==> src/rtl/me_pkg.sv <==
// Shared constants and FSM encoding for the motion-estimation SAD search.
package me_pkg;
  localparam int SAD_W = 16;
  localparam int COLS  = 16;
  localparam int ROW_W = 4;
  localparam logic [SAD_W-1:0] SAD_MAX = 16'hFFFF;

  typedef enum logic [2:0] {
    ST_IDLE,
    ST_FETCH,
    ST_LAUNCH,
    ST_WAIT,
    ST_CMP,
    ST_DONE
  } state_t;
endpackage

==> src/rtl/sad_search_ctrl_if.sv <==
// Reference-fetch handshake and SAD datapath bus between the search controller and the datapath.
interface sad_search_ctrl_if;
  import me_pkg::*;

  logic                   ref_req;
  logic [ROW_W-1:0]       ref_row;
  logic                   ref_ack;
  logic                   sad_en;
  logic [COLS*SAD_W-1:0]  sad_row;

  modport master (output ref_req, ref_row, sad_en, input ref_ack, sad_row);
  modport slave  (input ref_req, ref_row, sad_en, output ref_ack, sad_row);
endinterface

==> src/rtl/sad_min16.sv <==
// Combinational minimum of 16 SADs; strict compare keeps the lowest column on ties.
module sad_min16 import me_pkg::*; (
  input  logic [COLS-1:0][SAD_W-1:0] sads,
  output logic [SAD_W-1:0]           min_val,
  output logic [ROW_W-1:0]           min_idx
);
  always_comb begin
    min_val = sads[0];
    min_idx = '0;
    for (int c = 1; c < COLS; c++) begin
      if (sads[c] < min_val) begin
        min_val = sads[c];
        min_idx = ROW_W'(c);
      end
    end
  end
endmodule

==> src/rtl/sad_search_ctrl.sv <==
// Full-window SAD search controller: fetches each reference row, launches the
// SAD datapath, and keeps the first minimum in raster order.
module sad_search_ctrl import me_pkg::*; #(
  parameter int SAD_LAT  = 2,
  parameter int NUM_ROWS = 16
) (
  input  logic                clk,
  input  logic                rst_n,
  input  logic                start,
  sad_search_ctrl_if.master   dp,
  output logic                busy,
  output logic                done,
  output logic [ROW_W-1:0]    best_mv_x,
  output logic [ROW_W-1:0]    best_mv_y,
  output logic [SAD_W-1:0]    best_sad
);
  localparam logic [3:0]       LAT_LAST = 4'(SAD_LAT - 1);
  localparam logic [ROW_W-1:0] ROW_LAST = ROW_W'(NUM_ROWS - 1);

  state_t           state;
  logic [ROW_W-1:0] row;
  logic [3:0]       lat_cnt;
  logic             ref_req;
  logic             sad_en;
  logic [SAD_W-1:0] row_min;
  logic [ROW_W-1:0] row_min_idx;

  sad_min16 u_min (
    .sads    (dp.sad_row),
    .min_val (row_min),
    .min_idx (row_min_idx)
  );

  assign dp.ref_req = ref_req;
  assign dp.ref_row = row;
  assign dp.sad_en  = sad_en;

  always_ff @(posedge clk or negedge rst_n) begin
    if (!rst_n) begin
      state     <= ST_IDLE;
      row       <= '0;
      lat_cnt   <= '0;
      busy      <= 1'b0;
      ref_req   <= 1'b0;
      sad_en    <= 1'b0;
      done      <= 1'b0;
      best_sad  <= SAD_MAX;
      best_mv_x <= '0;
      best_mv_y <= '0;
    end else begin
      done <= 1'b0;
      case (state)
        ST_IDLE: if (start) begin
          row       <= '0;
          best_sad  <= SAD_MAX;
          best_mv_x <= '0;
          best_mv_y <= '0;
          busy      <= 1'b1;
          ref_req   <= 1'b1;
          state     <= ST_FETCH;
        end
        ST_FETCH: if (dp.ref_ack) begin
          ref_req <= 1'b0;
          sad_en  <= 1'b1;
          state   <= ST_LAUNCH;
        end
        ST_LAUNCH: begin
          sad_en  <= 1'b0;
          lat_cnt <= '0;
          state   <= ST_WAIT;
        end
        ST_WAIT: begin
          if (lat_cnt == LAT_LAST) state <= ST_CMP;
          else                     lat_cnt <= lat_cnt + 4'd1;
        end
        ST_CMP: begin
          // Row 0 loads unconditionally so an all-0xFFFF window still reports (0,0).
          if (row == '0 || row_min < best_sad) begin
            best_sad  <= row_min;
            best_mv_x <= row_min_idx;
            best_mv_y <= row;
          end
          if (row == ROW_LAST) begin
            state <= ST_DONE;
          end else begin
            row     <= row + 1'b1;
            ref_req <= 1'b1;
            state   <= ST_FETCH;
          end
        end
        ST_DONE: begin
          done  <= 1'b1;
          busy  <= 1'b0;
          state <= ST_IDLE;
        end
        default: state <= ST_IDLE;
      endcase
    end
  end
endmodule

==> src/flat_wrapper.sv <==
// flat-port wrapper written by rule: the top's interface ports become plain ports
module sad_search_ctrl_flat import me_pkg::*;
#(
  parameter int SAD_LAT  = 2,
  parameter int NUM_ROWS = 16
)
  (clk, rst_n, start, busy, done, best_mv_x, best_mv_y, best_sad, dp_ref_req, dp_ref_row, dp_sad_en, dp_ref_ack, dp_sad_row);
  sad_search_ctrl_if dp_i ();
  input  logic clk;
  input  logic rst_n;
  input  logic start;
  output logic busy;
  output logic done;
  output logic [ROW_W-1:0] best_mv_x;
  output logic [ROW_W-1:0] best_mv_y;
  output logic [SAD_W-1:0] best_sad;
  output wire logic [$bits(dp_i.ref_req)-1:0] dp_ref_req;
  output wire logic [$bits(dp_i.ref_row)-1:0] dp_ref_row;
  output wire logic [$bits(dp_i.sad_en)-1:0] dp_sad_en;
  input wire logic [$bits(dp_i.ref_ack)-1:0] dp_ref_ack;
  input wire logic [$bits(dp_i.sad_row)-1:0] dp_sad_row;
  assign dp_ref_req = dp_i.ref_req;
  assign dp_ref_row = dp_i.ref_row;
  assign dp_sad_en = dp_i.sad_en;
  assign dp_i.ref_ack = dp_ref_ack;
  assign dp_i.sad_row = dp_sad_row;
  sad_search_ctrl #(.SAD_LAT(SAD_LAT), .NUM_ROWS(NUM_ROWS)) u_core (.clk(clk), .rst_n(rst_n), .start(start), .dp(dp_i), .busy(busy), .done(done), .best_mv_x(best_mv_x), .best_mv_y(best_mv_y), .best_sad(best_sad));
endmodule
==> config.mk <==
export PLATFORM = ihp-sg13g2
export DESIGN_NAME = sad_search_ctrl_flat
export DESIGN_NICKNAME = d
export VERILOG_FILES = /design/src/rtl/me_pkg.sv /design/src/rtl/sad_search_ctrl_if.sv /design/src/rtl/sad_min16.sv /design/src/rtl/sad_search_ctrl.sv /design/src/flat_wrapper.sv
export SDC_FILE = /design/constraint.sdc
export NUM_CORES = 1
export LEC_CHECK = 0
export ABC_AREA = 0
export BUFFER_PORTS_ARGS = -buffer_cell sg13g2_buf_2
export CAP_MARGIN = 40
export CORE_UTILIZATION = 57
export CTS_BUF_LIST = sg13g2_buf_8
export DETAILED_ROUTE_END_ITERATION = 10
export GPL_TIMING_DRIVEN = 0
export PLACE_DENSITY = 0.87
export SYNTH_ARGS = -nofsm -noshare
export SYNTH_HDL_FRONTEND = slang
export SYNTH_SLANG_ARGS = --single-unit
==> constraint.sdc <==
create_clock -name clk -period 12.5 [get_ports clk]
set_clock_uncertainty 0.1 [all_clocks]
set_input_delay 0.625 -clock clk [delete_from_list [all_inputs] [get_ports clk]]
set_output_delay 0.625 -clock clk [all_outputs]
set_load 0.02 [all_outputs]
==> metrics.md, run 1 <==
| Metric | Value |
|---|---|
| CTS tree | built |
| Outcome | finished with violations |
| Endpoints failing hold | 0 |
| VDD IR-drop max | roughly 1.7 mV |
| Layout overhead on the synthesized area | 21.9% |
| Worst-path clk slew | around 30 ps |
| Syn Area/Cell | around 10 sq um |
| CTS Root Cell | buf_8 |
| Avg Vias per Cell | around 7.4 |
| Final Slew Violations | 0 |
| Die Span X | 264 um |
| Fill cells | about 2,400 |
| Hold buffers post-CTS | 0 |
| Worst slew pin tran | about 440 ps |
| Net Sw Frac | 0.478 |
| Failing checks | setup timing |
| Ys Warns | 1 |
| Hold path depth | 2 |
| Via count | ~25,000 |
| Clock power frac | 0.031 |
| Post-route DRC | 0 |
| DR pass1 iterations | 6 |
| Die height | roughly 260 um |
| WL/cell | 30.0 um |
| Final min period | roughly 17,000 ps |
| Net Sw Power | 1.32 mW |
| Rel. slew slack | 0.824 |
| Tot Pwr | about 2.8 mW |
| DR WL Metal4 | 20,400 um |
| Worst Setup SP | dp_sad_row[29] |
| Initial antenna violation count | 0 |
| Synthesized net count | between 3,000 and 4,000 |
| Top Ports | 292 |
| Hold crit path type | reg2reg |
| Initial drt markers | about 2,800 |
| Most common cell on crit path | buf_1 |
| Gr ovfl total | 0 |
| Netlist cell types | 40 |
| Vias in the first global route | around 21,000 |
| Largest net degree at the start of global routing | 9 |
| Skew-Pair Late Insertion Delay | about 170 ps |
| Crit end category | flop |
| Layout Nets | 3,603 |
| Gpl congestion | 0.599 |
| Main synth FF type | dfrbpq_1 |
| Fin crit share | 1.35 |
| Metal3 WL | around 37,000 um |
| Worst r2r dst | u_core.best_sad[4] |
| R2r setup slk | 10,110 ps |
| Clock buffer depth | 2 |
| Tapcell Cnt | 0 |
| Routed WL | 100,000 um |
| Core area | approximately 52,000 sq um |
| Number of synthesized register bits | 39 |
| Setup CP Type | in2reg |
| Full die area | approximately 70,000 sq um |
| IO buf count | 131 |
| CTS sink count | 39 |
| Worst EP arrival | about 17,000 ps |
| Critical R2R Launch | u_core.best_sad[1] |
| F_max | between 50 and 60 MHz |
| Worst path slowest cell | nand4_1 |
| Max-fanout violation count | 0 |
| Seq/Total Area, Yosys | 0.0639 |
| Reg2reg path depth | 19 |
| Pleak | 1280 nW |
| Final Instance Area | ~36,000 sq um |
| CP max stage delay | between 200 and 300 ps |
| Dpl ws | -8520 ps |
| Sequential share of power | 0.088 |
| Starting density of the core | 0.577 |
| Cells after Synth | 2,848 |
| Combinational power share | 0.881 |
| Total routed wire length on the Metal2 layer | roughly 42,000 um |
| Placed inst area | 32,000 sq um |
| Final HPWL DP | ~75,000 um |
| Setup WS post-layout | -4360 ps |
| H-tree Lvls | 3 |
| Share of layout cells above drive strength 1 | 0.148 |
| First-pass GRT wire length | roughly 140,000 um |
| Final Util | 0.703 |
| N_diodes | 0 |
| Internal | about 1.4 mW |
| CP required | about 12,000 ps |
| Crit path max fanout | 8 |
| Cell Rows | 60 |
| Syn Std Cell Area | approximately 30,000 sq um |
| GR Util All Layers | 0.171 |
| RSZ-0062 raised after global routing | true |
| CP Launch Type | input pin |
| # Max-Cap Violations | 0 |
| Critical Path Sink | u_core.best_sad[4] |
| TritonCTS Buffers | 9 |
| Final setup vio count | 24 |
| Power per standard cell area | around 76 nW/um^2 |
| Post-route ant nets | 0 |
[sequential cells by signal, indices dropped and copies added (netlist names)]
| name | count |
|---|---|
| u_core.busy | 1 |
| u_core.dp.ref_req | 1 |
| u_core.lat_cnt | 4 |
| u_core.done | 1 |
| u_core.dp.sad_en | 1 |
| u_core.best_mv_y | 4 |
| u_core.state | 3 |
| u_core.best_sad | 16 |
| u_core.dp.ref_row | 4 |
| u_core.best_mv_x | 4 |
[critical path, delay by kind of cell]
family	cells	cell delay [ps]
buffers and inverters	78	6540
and+or+nand+nor	34	4480
AOI/OAI and AO/OA	33	4250
muxes	5	880
[what timing repair did]
| item | 4_1_cts | 5_1_grt |
|---|---|---|
| setup endpoints to repair | 24 | 24 |
| gates resized for setup | 245 | 62 |
| setup buffers | 175 | 104 |
| pin swaps | 129 | 89 |
[cell type report]
cell class / instances / area (sq um) / area share
clock inverter: 1 / 5.44 / 0.000149
timing repair buffer: 507 / 5770 / 0.158
sequential: 39 / 1910 / 0.0524
clock buffer: 9 / 212 / 0.00583
multi-input combinational: 2177 / 22900 / 0.630
buffer: 350 / 4170 / 0.115
inverter: 259 / 1420 / 0.0388
[layer usage]
metal | GRT usage | share of wire
Metal5 | 0 | 0.0037
Metal2 | 0.430 | 0.42
Metal3 | 0.223 | 0.37
Metal4 | 0.0602 | 0.20
[power by group through the flow]
| stage | Combinational (mW) | Clock, mW | Sequential (mW) |
|---|---|---|---|
| global route | 2.57 | 0.0924 | 0.245 |
| global placement | 1.81 | 0 | 0.242 |
| finish | 2.43 | 0.0869 | 0.242 |
| floorplan | 1.47 | 0 | 0.246 |
| detailed placement | 1.92 | 0 | 0.243 |
| CTS | 2.21 | 0.0860 | 0.241 |
[layout by cell type (no fill, tap or decap), types with 16 or more instances in the layout]
master and n:
a21o_1 58, a21oi_1 192, a21oi_2 22, a221oi_1 99, a22oi_1 81, and2_1 55
and3_1 22, and4_1 19, buf_1 479, buf_16 51, buf_2 221, buf_4 39
buf_8 76, dfrbpq_1 39, inv_1 257, mux2_1 166, nand2_1 255, nand2b_1 72
nand3_1 95, nand3b_1 23, nand4_1 42, nor2_1 263, nor2b_1 44, nor3_1 67
nor3_2 16, nor4_1 20, nor4_2 26, o21ai_1 332, or2_1 52, or3_1 26
or4_1 27, xnor2_1 45, xor2_1 17
[Yosys cell counts (27+ instances only)]
cell type,number,area share
a22oi_1,81,0.029
xnor2_1,45,0.022
nand4_1,42,0.015
buf_2,63,0.019
buf_1,223,0.054
o21ai_1,332,0.10
or2_1,52,0.016
inv_1,256,0.047
nand2b_1,72,0.022
nor2_1,263,0.064
dfrbpq_1,39,0.064
nor4_1,34,0.012
buf_8,33,0.026
a21o_1,59,0.025
nand3_1,95,0.029
nor3_1,77,0.023
or4_1,27,0.013
mux2_1,176,0.11
a21oi_1,206,0.063
a221oi_1,99,0.048
nand2_1,259,0.063
and2_1,58,0.018
nor2b_1,46,0.014
buf_4,47,0.023
[kinds of logic after synthesis]
family                 after synthesis  share of synthesized area
multiplexers                       179                      0.109
AO/OA/AOI/OAI                      785                      0.270
buffers and inverters              632                      0.180
flip-flops                          39                     0.0639
XOR/XNOR                            62                     0.0301
AND/OR/NAND/NOR                   1151                      0.347
[how the worst min path moves through the flow]
stage | startpoint | endpoint
6_report | u_core.dp.ref_req | u_core.dp.ref_req
5_1_grt | u_core.best_sad[14] | u_core.best_sad[14]
4_1_cts | u_core.best_sad[14] | u_core.best_sad[14]
3_5_place_dp | u_core.best_sad[14] | u_core.best_sad[14]
3_3_place_gp | u_core.dp.ref_req | u_core.dp.ref_req
2_1_floorplan | u_core.best_sad[14] | u_core.best_sad[14]
[per-stage QoR]
step / setup TNS [ps] / cells / hold slack [ps]
after floorplan: -20870 / 2848 / 170
after global placement: -68620 / 2979 / 185
after detailed placement: -202170 / 3079 / 186
after CTS: -76530 / 3247 / 194
after global routing: -120560 / 3342 / 217
final: -103390 / 3342 / 195
(Power assumes the default switching activity.)
==> run 2: changes to the inputs <==
--- a/config.mk
+++ b/config.mk
@@ -16,3 +16,4 @@
 export SYNTH_ARGS = -nofsm -noshare
 export SYNTH_HDL_FRONTEND = slang
 export SYNTH_SLANG_ARGS = --single-unit
+export TNS_END_PERCENT = 30
==> metrics.md, run 2 (synthesis gave the netlist of run 1 again) <==
| Metric | Value |
|---|---|
| Outcome | finished with violations (unchanged) |
| Failing checks | setup timing (unchanged) |
| Pleak | 1280 nW (about the same) |
| Routed WL | 97,800 um (was 100,000 um) |
| Total routed wire length on the Metal2 layer | 42,200 um (was 42,500 um) |
| Core area | 51,800 sq um (unchanged) |
| Gpl congestion | 0.597 (was 0.599) |
| Initial antenna violation count | 0 (unchanged) |
| Via count | 24,000 (was 24,600) |
| Die Span X | 264 um (unchanged) |
| Post-route insts no fill | 3,296 (was 3,342) |
| Crit path max fanout | 8 (unchanged) |
| First-pass GRT wire length | 142,000 um (was 144,000 um) |
| Hold crit path type | reg2reg (unchanged) |
| Gr ovfl total | 0 (unchanged) |
| Largest net degree at the start of global routing | 9 (unchanged) |
| Max reg flops | 16 (unchanged) |
| Avg Vias per Cell | 7.29 (was 7.35) |
| # Max-Cap Violations | 0 (unchanged) |
| Top Ports | 292 (unchanged) |
| DR WL Metal4 | 19,200 um (was 20,400 um) |
| Worst-path clk slew | 30 ps (about the same) |
| N_diodes | 0 (unchanged) |
| Metal3 WL | 36,100 um (was 37,100 um) |
| Clock buffer depth | 2 (unchanged) |
| Tapcell Cnt | 0 (unchanged) |
| H-tree Lvls | 3 (unchanged) |
| Final Instance Area | 36,100 sq um (was 36,400 sq um) |
| Endpoints failing hold | 0 (unchanged) |
| Worst EP arrival | 16,500 ps (was 16,810 ps) |
| Layout overhead on the synthesized area | 20.8% (was 21.9%) |
| Final min period | 16,570 ps (was 16,860 ps) |
| Worst Setup SP | dp_sad_row[29] (unchanged) |
| Full die area | 69,700 sq um (unchanged) |
| CP bufs+invs | 59 (was 78) |
| Placed cells | 3,079 (unchanged) |
| Final HPWL DP | 75,200 um (was 75,300 um) |
| VDD IR-drop max | 2.33 mV (was 1.69 mV) |
| CTS sink count | 39 (unchanged) |
| Fill cells | 2,492 (was 2,400) |
| Skew-Pair Late Insertion Delay | 170 ps (about the same) |
| Cell Rows | 60 (unchanged) |
| CP max stage delay | 260 ps (was 270 ps) |
| TritonCTS Buffers | 9 (unchanged) |
| F_max | 60.4 MHz (was 59.3 MHz) |
| Setup CP Type | in2reg (unchanged) |
| Max-fanout violation count | 0 (unchanged) |
| Post-route DRC | 0 (unchanged) |
| IO buf count | 131 (unchanged) |
| DR pass1 iterations | 8 (was 6) |
| Post-route ant nets | 0 (unchanged) |
| Rel. slew slack | 0.852 (was 0.824) |
| Initial drt markers | 2,836 (was 2,841) |
| Die height | 264 um (unchanged) |
| Tot Pwr | 2.70 mW (was 2.76 mW) |
| Vias in the first global route | 21,100 (was 21,300) |
| Critical path's top delay family | buffers and inverters (unchanged) |
| CTS Root Cell | buf_8 (unchanged) |
| Worst path slowest cell | or4_1 (was nand4_1) |
| WL/cell | 29.7 um (was 30.0 um) |
| Worst slew pin tran | 371 ps (was 442 ps) |
| CP Launch Type | input pin (unchanged) |
| GR Util All Layers | 0.170 (was 0.171) |
| Most flops, register | u_core.best_sad (unchanged) |
| Dpl ws | -8220 ps (was -8520 ps) |
| Commonest non-fill, non-tap cell in the layout | buf_1 (unchanged) |
| Starting density of the core | 0.577 (unchanged) |
| RSZ-0062 raised after global routing | true (unchanged) |
| Share of layout cells above drive strength 1 | 0.152 (was 0.148) |
| CTS tree | built (unchanged) |
| Hold slack final | 198 ps (was 195 ps) |
| Placed inst area | 32,000 sq um (unchanged) |
| Power per standard cell area | 74.8 nW/um^2 (was 75.7 nW/um^2) |
| Most frequent cells in the layout | buf_1, o21ai_1, nor2_1 (unchanged) |
| Critical R2R Launch | u_core.best_sad[1] (unchanged) |
| Fin crit share | 1.33 (was 1.35) |
| Final Slew Violations | 0 (unchanged) |
| CP required | 12,430 ps (was 12,450 ps) |
| Most common cell on crit path | buf_16 (was buf_1) |
| Final setup vio count | 24 (unchanged) |
| Worst min-delay path startpoint | u_core.best_mv_y[1] (was u_core.dp.ref_req) |
| R2r setup slk | 10,140 ps (was 10,110 ps) |
| Hold buffers post-CTS | 0 (unchanged) |
| Crit end category | flop (unchanged) |
| Layout Nets | 3,557 (was 3,603) |
| Setup WS post-layout | -4070 ps (was -4360 ps) |
[run 2: changes by cell type in the layout (fill, tap and decap cells not counted), moves of 4 or more]
cell     before  now
nor2_2        7   11
mux2_2       13    9
a21oi_1     192  185
nor2_1      263  259
buf_1       479  437
a21oi_2      22   29
mux2_1      166  170
[run 2: final timing paths]
path	end	cells after the start
hold reg to reg	u_core.best_mv_y[1]	2
min in group asynchronous	u_core.lat_cnt[1]	2
setup reg to reg	u_core.best_sad[13]	17
setup / recovery	u_core.best_sad[13]	135
max in group asynchronous	u_core.best_sad[2]	4
hold / removal	u_core.best_mv_y[1]	2
[run 2: worst register-to-register path: stages, from the launching register on]
cell      delay (ps)
dfrbpq_1         170
buf_1            110
inv_1            100
a22oi_1           90
a221oi_1         110
a21oi_1          100
and4_1           130
nor4_2           140
a221oi_1          90
nand2b_2         140
a221oi_1         200
a221oi_1         150
buf_4            120
or2_1            130
buf_8            100
buf_16            80
buf_16            70
o21ai_1          100
[run 2: area by class of cell]
cell class | instances | area (sq um) | area share
Buffer | 348 | 4170 | 0.115
Clock buffer | 9 | 212 | 0.00588
Clock inverter | 1 | 5.44 | 0.000151
Inverter | 259 | 1420 | 0.0392
Multi-Input combinational cell | 2177 | 23000 | 0.637
Sequential cell | 39 | 1910 | 0.0529
Timing Repair Buffer | 463 | 5400 | 0.149
[run 2: what timing repair did]
action                                  in CTS  in global routing
setup buffers                              170                 62
endpoints found under the setup margin      24                 24
gates resized for setup                    246                 69
pin swaps                                  133                 72
[run 2: routing by layer]
| layer | vias to the layer above | share of wire | global-route usage |
|---|---|---|---|
| Metal5 | - | 0.0028 | 0 |
| Metal4 | 68 | 0.20 | 0.0524 |
| Metal1 | 10700 | - | - |
| Metal2 | 10800 | 0.43 | 0.431 |
| Metal3 | 2451 | 0.37 | 0.223 |
[run 2: power by group]
part	total [mW]	internal [mW]	switching (mW)
clock network	0.0860	0.0530	0.0323
registers	0.242	0.229	0.0127
logic	2.37	1.13	1.24
[run 2: per-stage QoR]
step / util / setup TNS (ps)
final: 0.697 / -96630
after global placement: 0.603 / -67740
after global routing: 0.697 / -112250
after CTS: 0.679 / -76070
after floorplan: - / -20870
after detailed placement: 0.617 / -194910
==> run 3: changes to the inputs <==
==> constraint.sdc (replaced) <==
create_clock -name clk -period 12.5 [get_ports clk]
set_clock_uncertainty 0.1 [all_clocks]
set_input_delay 0 -clock clk [delete_from_list [all_inputs] [get_ports clk]]
set_output_delay 0 -clock clk [all_outputs]
set_load 0.02 [all_outputs]
==> metrics.md, run 3 (synthesis gave the netlist of run 1 again) <==
| Metric | Value |
|---|---|
| Most common cell on crit path | buf_16 (unchanged) |
| Critical Path Sink | u_core.best_sad[9] (was u_core.best_sad[13]) |
| IO buf count | 131 (unchanged) |
| Worst EP arrival | 15,880 ps (was 16,500 ps) |
| Critical R2R Launch | u_core.best_sad[1] (unchanged) |
| Worst slew pin tran | 376 ps (was 371 ps) |
| Tot Pwr | 2.70 mW (about the same) |
| Initial drt markers | 2,881 (was 2,836) |
| Die Span X | 264 um (unchanged) |
| Worst path slowest cell | mux2_1 (was or4_1) |
| Worst r2r dst | u_core.best_sad[9] (was u_core.best_sad[13]) |
| Total routed wire length on the Metal2 layer | 42,100 um (was 42,200 um) |
| CP Launch Type | input pin (unchanged) |
| CP max stage delay | 270 ps (was 260 ps) |
| DR WL Metal4 | 19,400 um (was 19,200 um) |
| Post-route insts no fill | 3,297 (was 3,296) |
| CP required | 12,430 ps (about the same) |
| Final Instance Area | 36,100 sq um (about the same) |
| Starting density of the core | 0.577 (unchanged) |
| Failing checks | setup timing (unchanged) |
| Clock buffer depth | 2 (unchanged) |
| Final setup vio count | 24 (unchanged) |
| Final Util | 0.697 (about the same) |
| H-tree Lvls | 3 (unchanged) |
| Setup WS post-layout | -3450 ps (was -4070 ps) |
| Crit path max fanout | 8 (unchanged) |
| Placed inst area | 32,000 sq um (unchanged) |
| Hold slack final | 11.7 ps (was 198 ps) |
| Top Ports | 292 (unchanged) |
| N_diodes | 0 (unchanged) |
| Max-fanout violation count | 0 (unchanged) |
| Full die area | 69,700 sq um (unchanged) |
| Setup_tns | -81,700 ps (was -96,630 ps) |
| Routed WL | 97,900 um (was 97,800 um) |
| Post-route DRC | 0 (unchanged) |
| Worst-path clk slew | 30 ps (about the same) |
| Crit end category | flop (unchanged) |
| F_max | 62.7 MHz (was 60.4 MHz) |
| Layout Nets | 3,558 (was 3,557) |
| Hold crit path type | in2reg (was reg2reg) |
| Layout overhead on the synthesized area | 20.9% (was 20.8%) |
| R2r setup slk | 10,150 ps (was 10,140 ps) |
| Vias in the first global route | 21,100 (unchanged) |
| Fill cells | 2,489 (was 2,492) |
| Endpoints failing hold | 0 (unchanged) |
| Core area | 51,800 sq um (unchanged) |
| Pleak | 1280 nW (about the same) |
| Worst Setup SP | dp_sad_row[29] (unchanged) |
| Final min period | 15,950 ps (was 16,570 ps) |
| Tapcell Cnt | 0 (unchanged) |
| Final Slew Violations | 0 (unchanged) |
| Commonest non-fill, non-tap cell in the layout | buf_1 (unchanged) |
| Gpl congestion | 0.597 (unchanged) |
| RSZ-0062 raised after global routing | true (unchanged) |
| Post-route ant nets | 0 (unchanged) |
| Largest net degree at the start of global routing | 9 (unchanged) |
| CTS tree | built (unchanged) |
| Placed cells | 3,079 (unchanged) |
| Metal3 WL | 36,100 um (about the same) |
| Rel. slew slack | 0.850 (was 0.852) |
| Avg Vias per Cell | 7.30 (was 7.29) |
| DR pass1 iterations | 8 (unchanged) |
| Skew-Pair Late Insertion Delay | 170 ps (about the same) |
| GR Util All Layers | 0.170 (unchanged) |
| VDD IR-drop max | 2.32 mV (was 2.33 mV) |
| Dpl ws | -7600 ps (was -8220 ps) |
| Initial antenna violation count | 0 (unchanged) |
| Reg2reg path depth | 17 (unchanged) |
| Share of layout cells above drive strength 1 | 0.152 (about the same) |
| First-pass GRT wire length | 142,000 um (unchanged) |
| Die height | 264 um (unchanged) |
| Max reg flops | 16 (unchanged) |
| Uppermost layer routed | Metal5 (unchanged) |
| CTS Root Cell | buf_8 (unchanged) |
| Fin crit share | 1.28 (was 1.33) |
| Final HPWL DP | 75,200 um (unchanged) |
| CTS sink count | 39 (unchanged) |
| Via count | 24,100 (was 24,000) |
| TritonCTS Buffers | 9 (unchanged) |
| Power per standard cell area | 74.8 nW/um^2 (about the same) |
| # Max-Cap Violations | 0 (unchanged) |
| Outcome | finished with violations (unchanged) |
| Most frequent cells in the layout | buf_1, o21ai_1, nor2_1 (unchanged) |
| Setup CP Type | in2reg (unchanged) |
| Most flops, register | u_core.best_sad (unchanged) |
| WL/cell | 29.7 um (about the same) |
| Gr ovfl total | 0 (unchanged) |
| Cell Rows | 60 (unchanged) |
==> run 3: critical path, delay by kind of cell <==
kind / cells / cell delay [ps]
buffers and inverters: 65 / 5570
AND/OR/NAND/NOR: 38 / 5080
AO/OA/AOI/OAI: 29 / 3970
multiplexers: 6 / 1140
XOR/XNOR: 1 / 90
==> run 3: area by class of cell <==
class	count	area (sq um)	area share
clock buffer	9	212	0.00587
timing repair buffer	464	5410	0.150
multi-input combinational	2177	23000	0.637
sequential	39	1910	0.0529
inverter	259	1420	0.0392
buffer	348	4170	0.115
clock inverter	1	5.44	0.000151
==> run 3: worst min-delay path by stage <==
stage / slack [ps] / to / from / depth (start not counted)
after detailed placement: 140 / u_core.busy / start / 3
after floorplan: -3 / u_core.best_mv_x[0] / rst_n / 0
final: 10 / u_core.state[0] / dp_ref_ack / 4
after global routing: 20 / u_core.state[0] / dp_ref_ack / 4
after CTS: 0.3 / u_core.state[0] / dp_ref_ack / 4
after global placement: 140 / u_core.busy / start / 3
==> run 3: power by group <==
group          total, mW  internal [mW]  switching [mW]
combinational       2.37           1.13            1.24
sequential         0.242          0.229          0.0128
clock             0.0859         0.0530          0.0322
==> run 3: repair_timing <==
item,4_1_cts,5_1_grt
endpoints found under the setup margin,24,24
gates resized for setup,246,69
setup buffers,170,62
hold buffers,1,0
hold endpoints to repair,2,0
pin swaps,133,72
==> run 3: layer usage <==
| metal | GRT usage | up-vias |
|---|---|---|
| Metal1 | - | 10700 |
| Metal4 | 0.0524 | 74 |
| Metal3 | 0.223 | 2495 |
| Metal2 | 0.431 | 10800 |
| Metal5 | 0 | - |
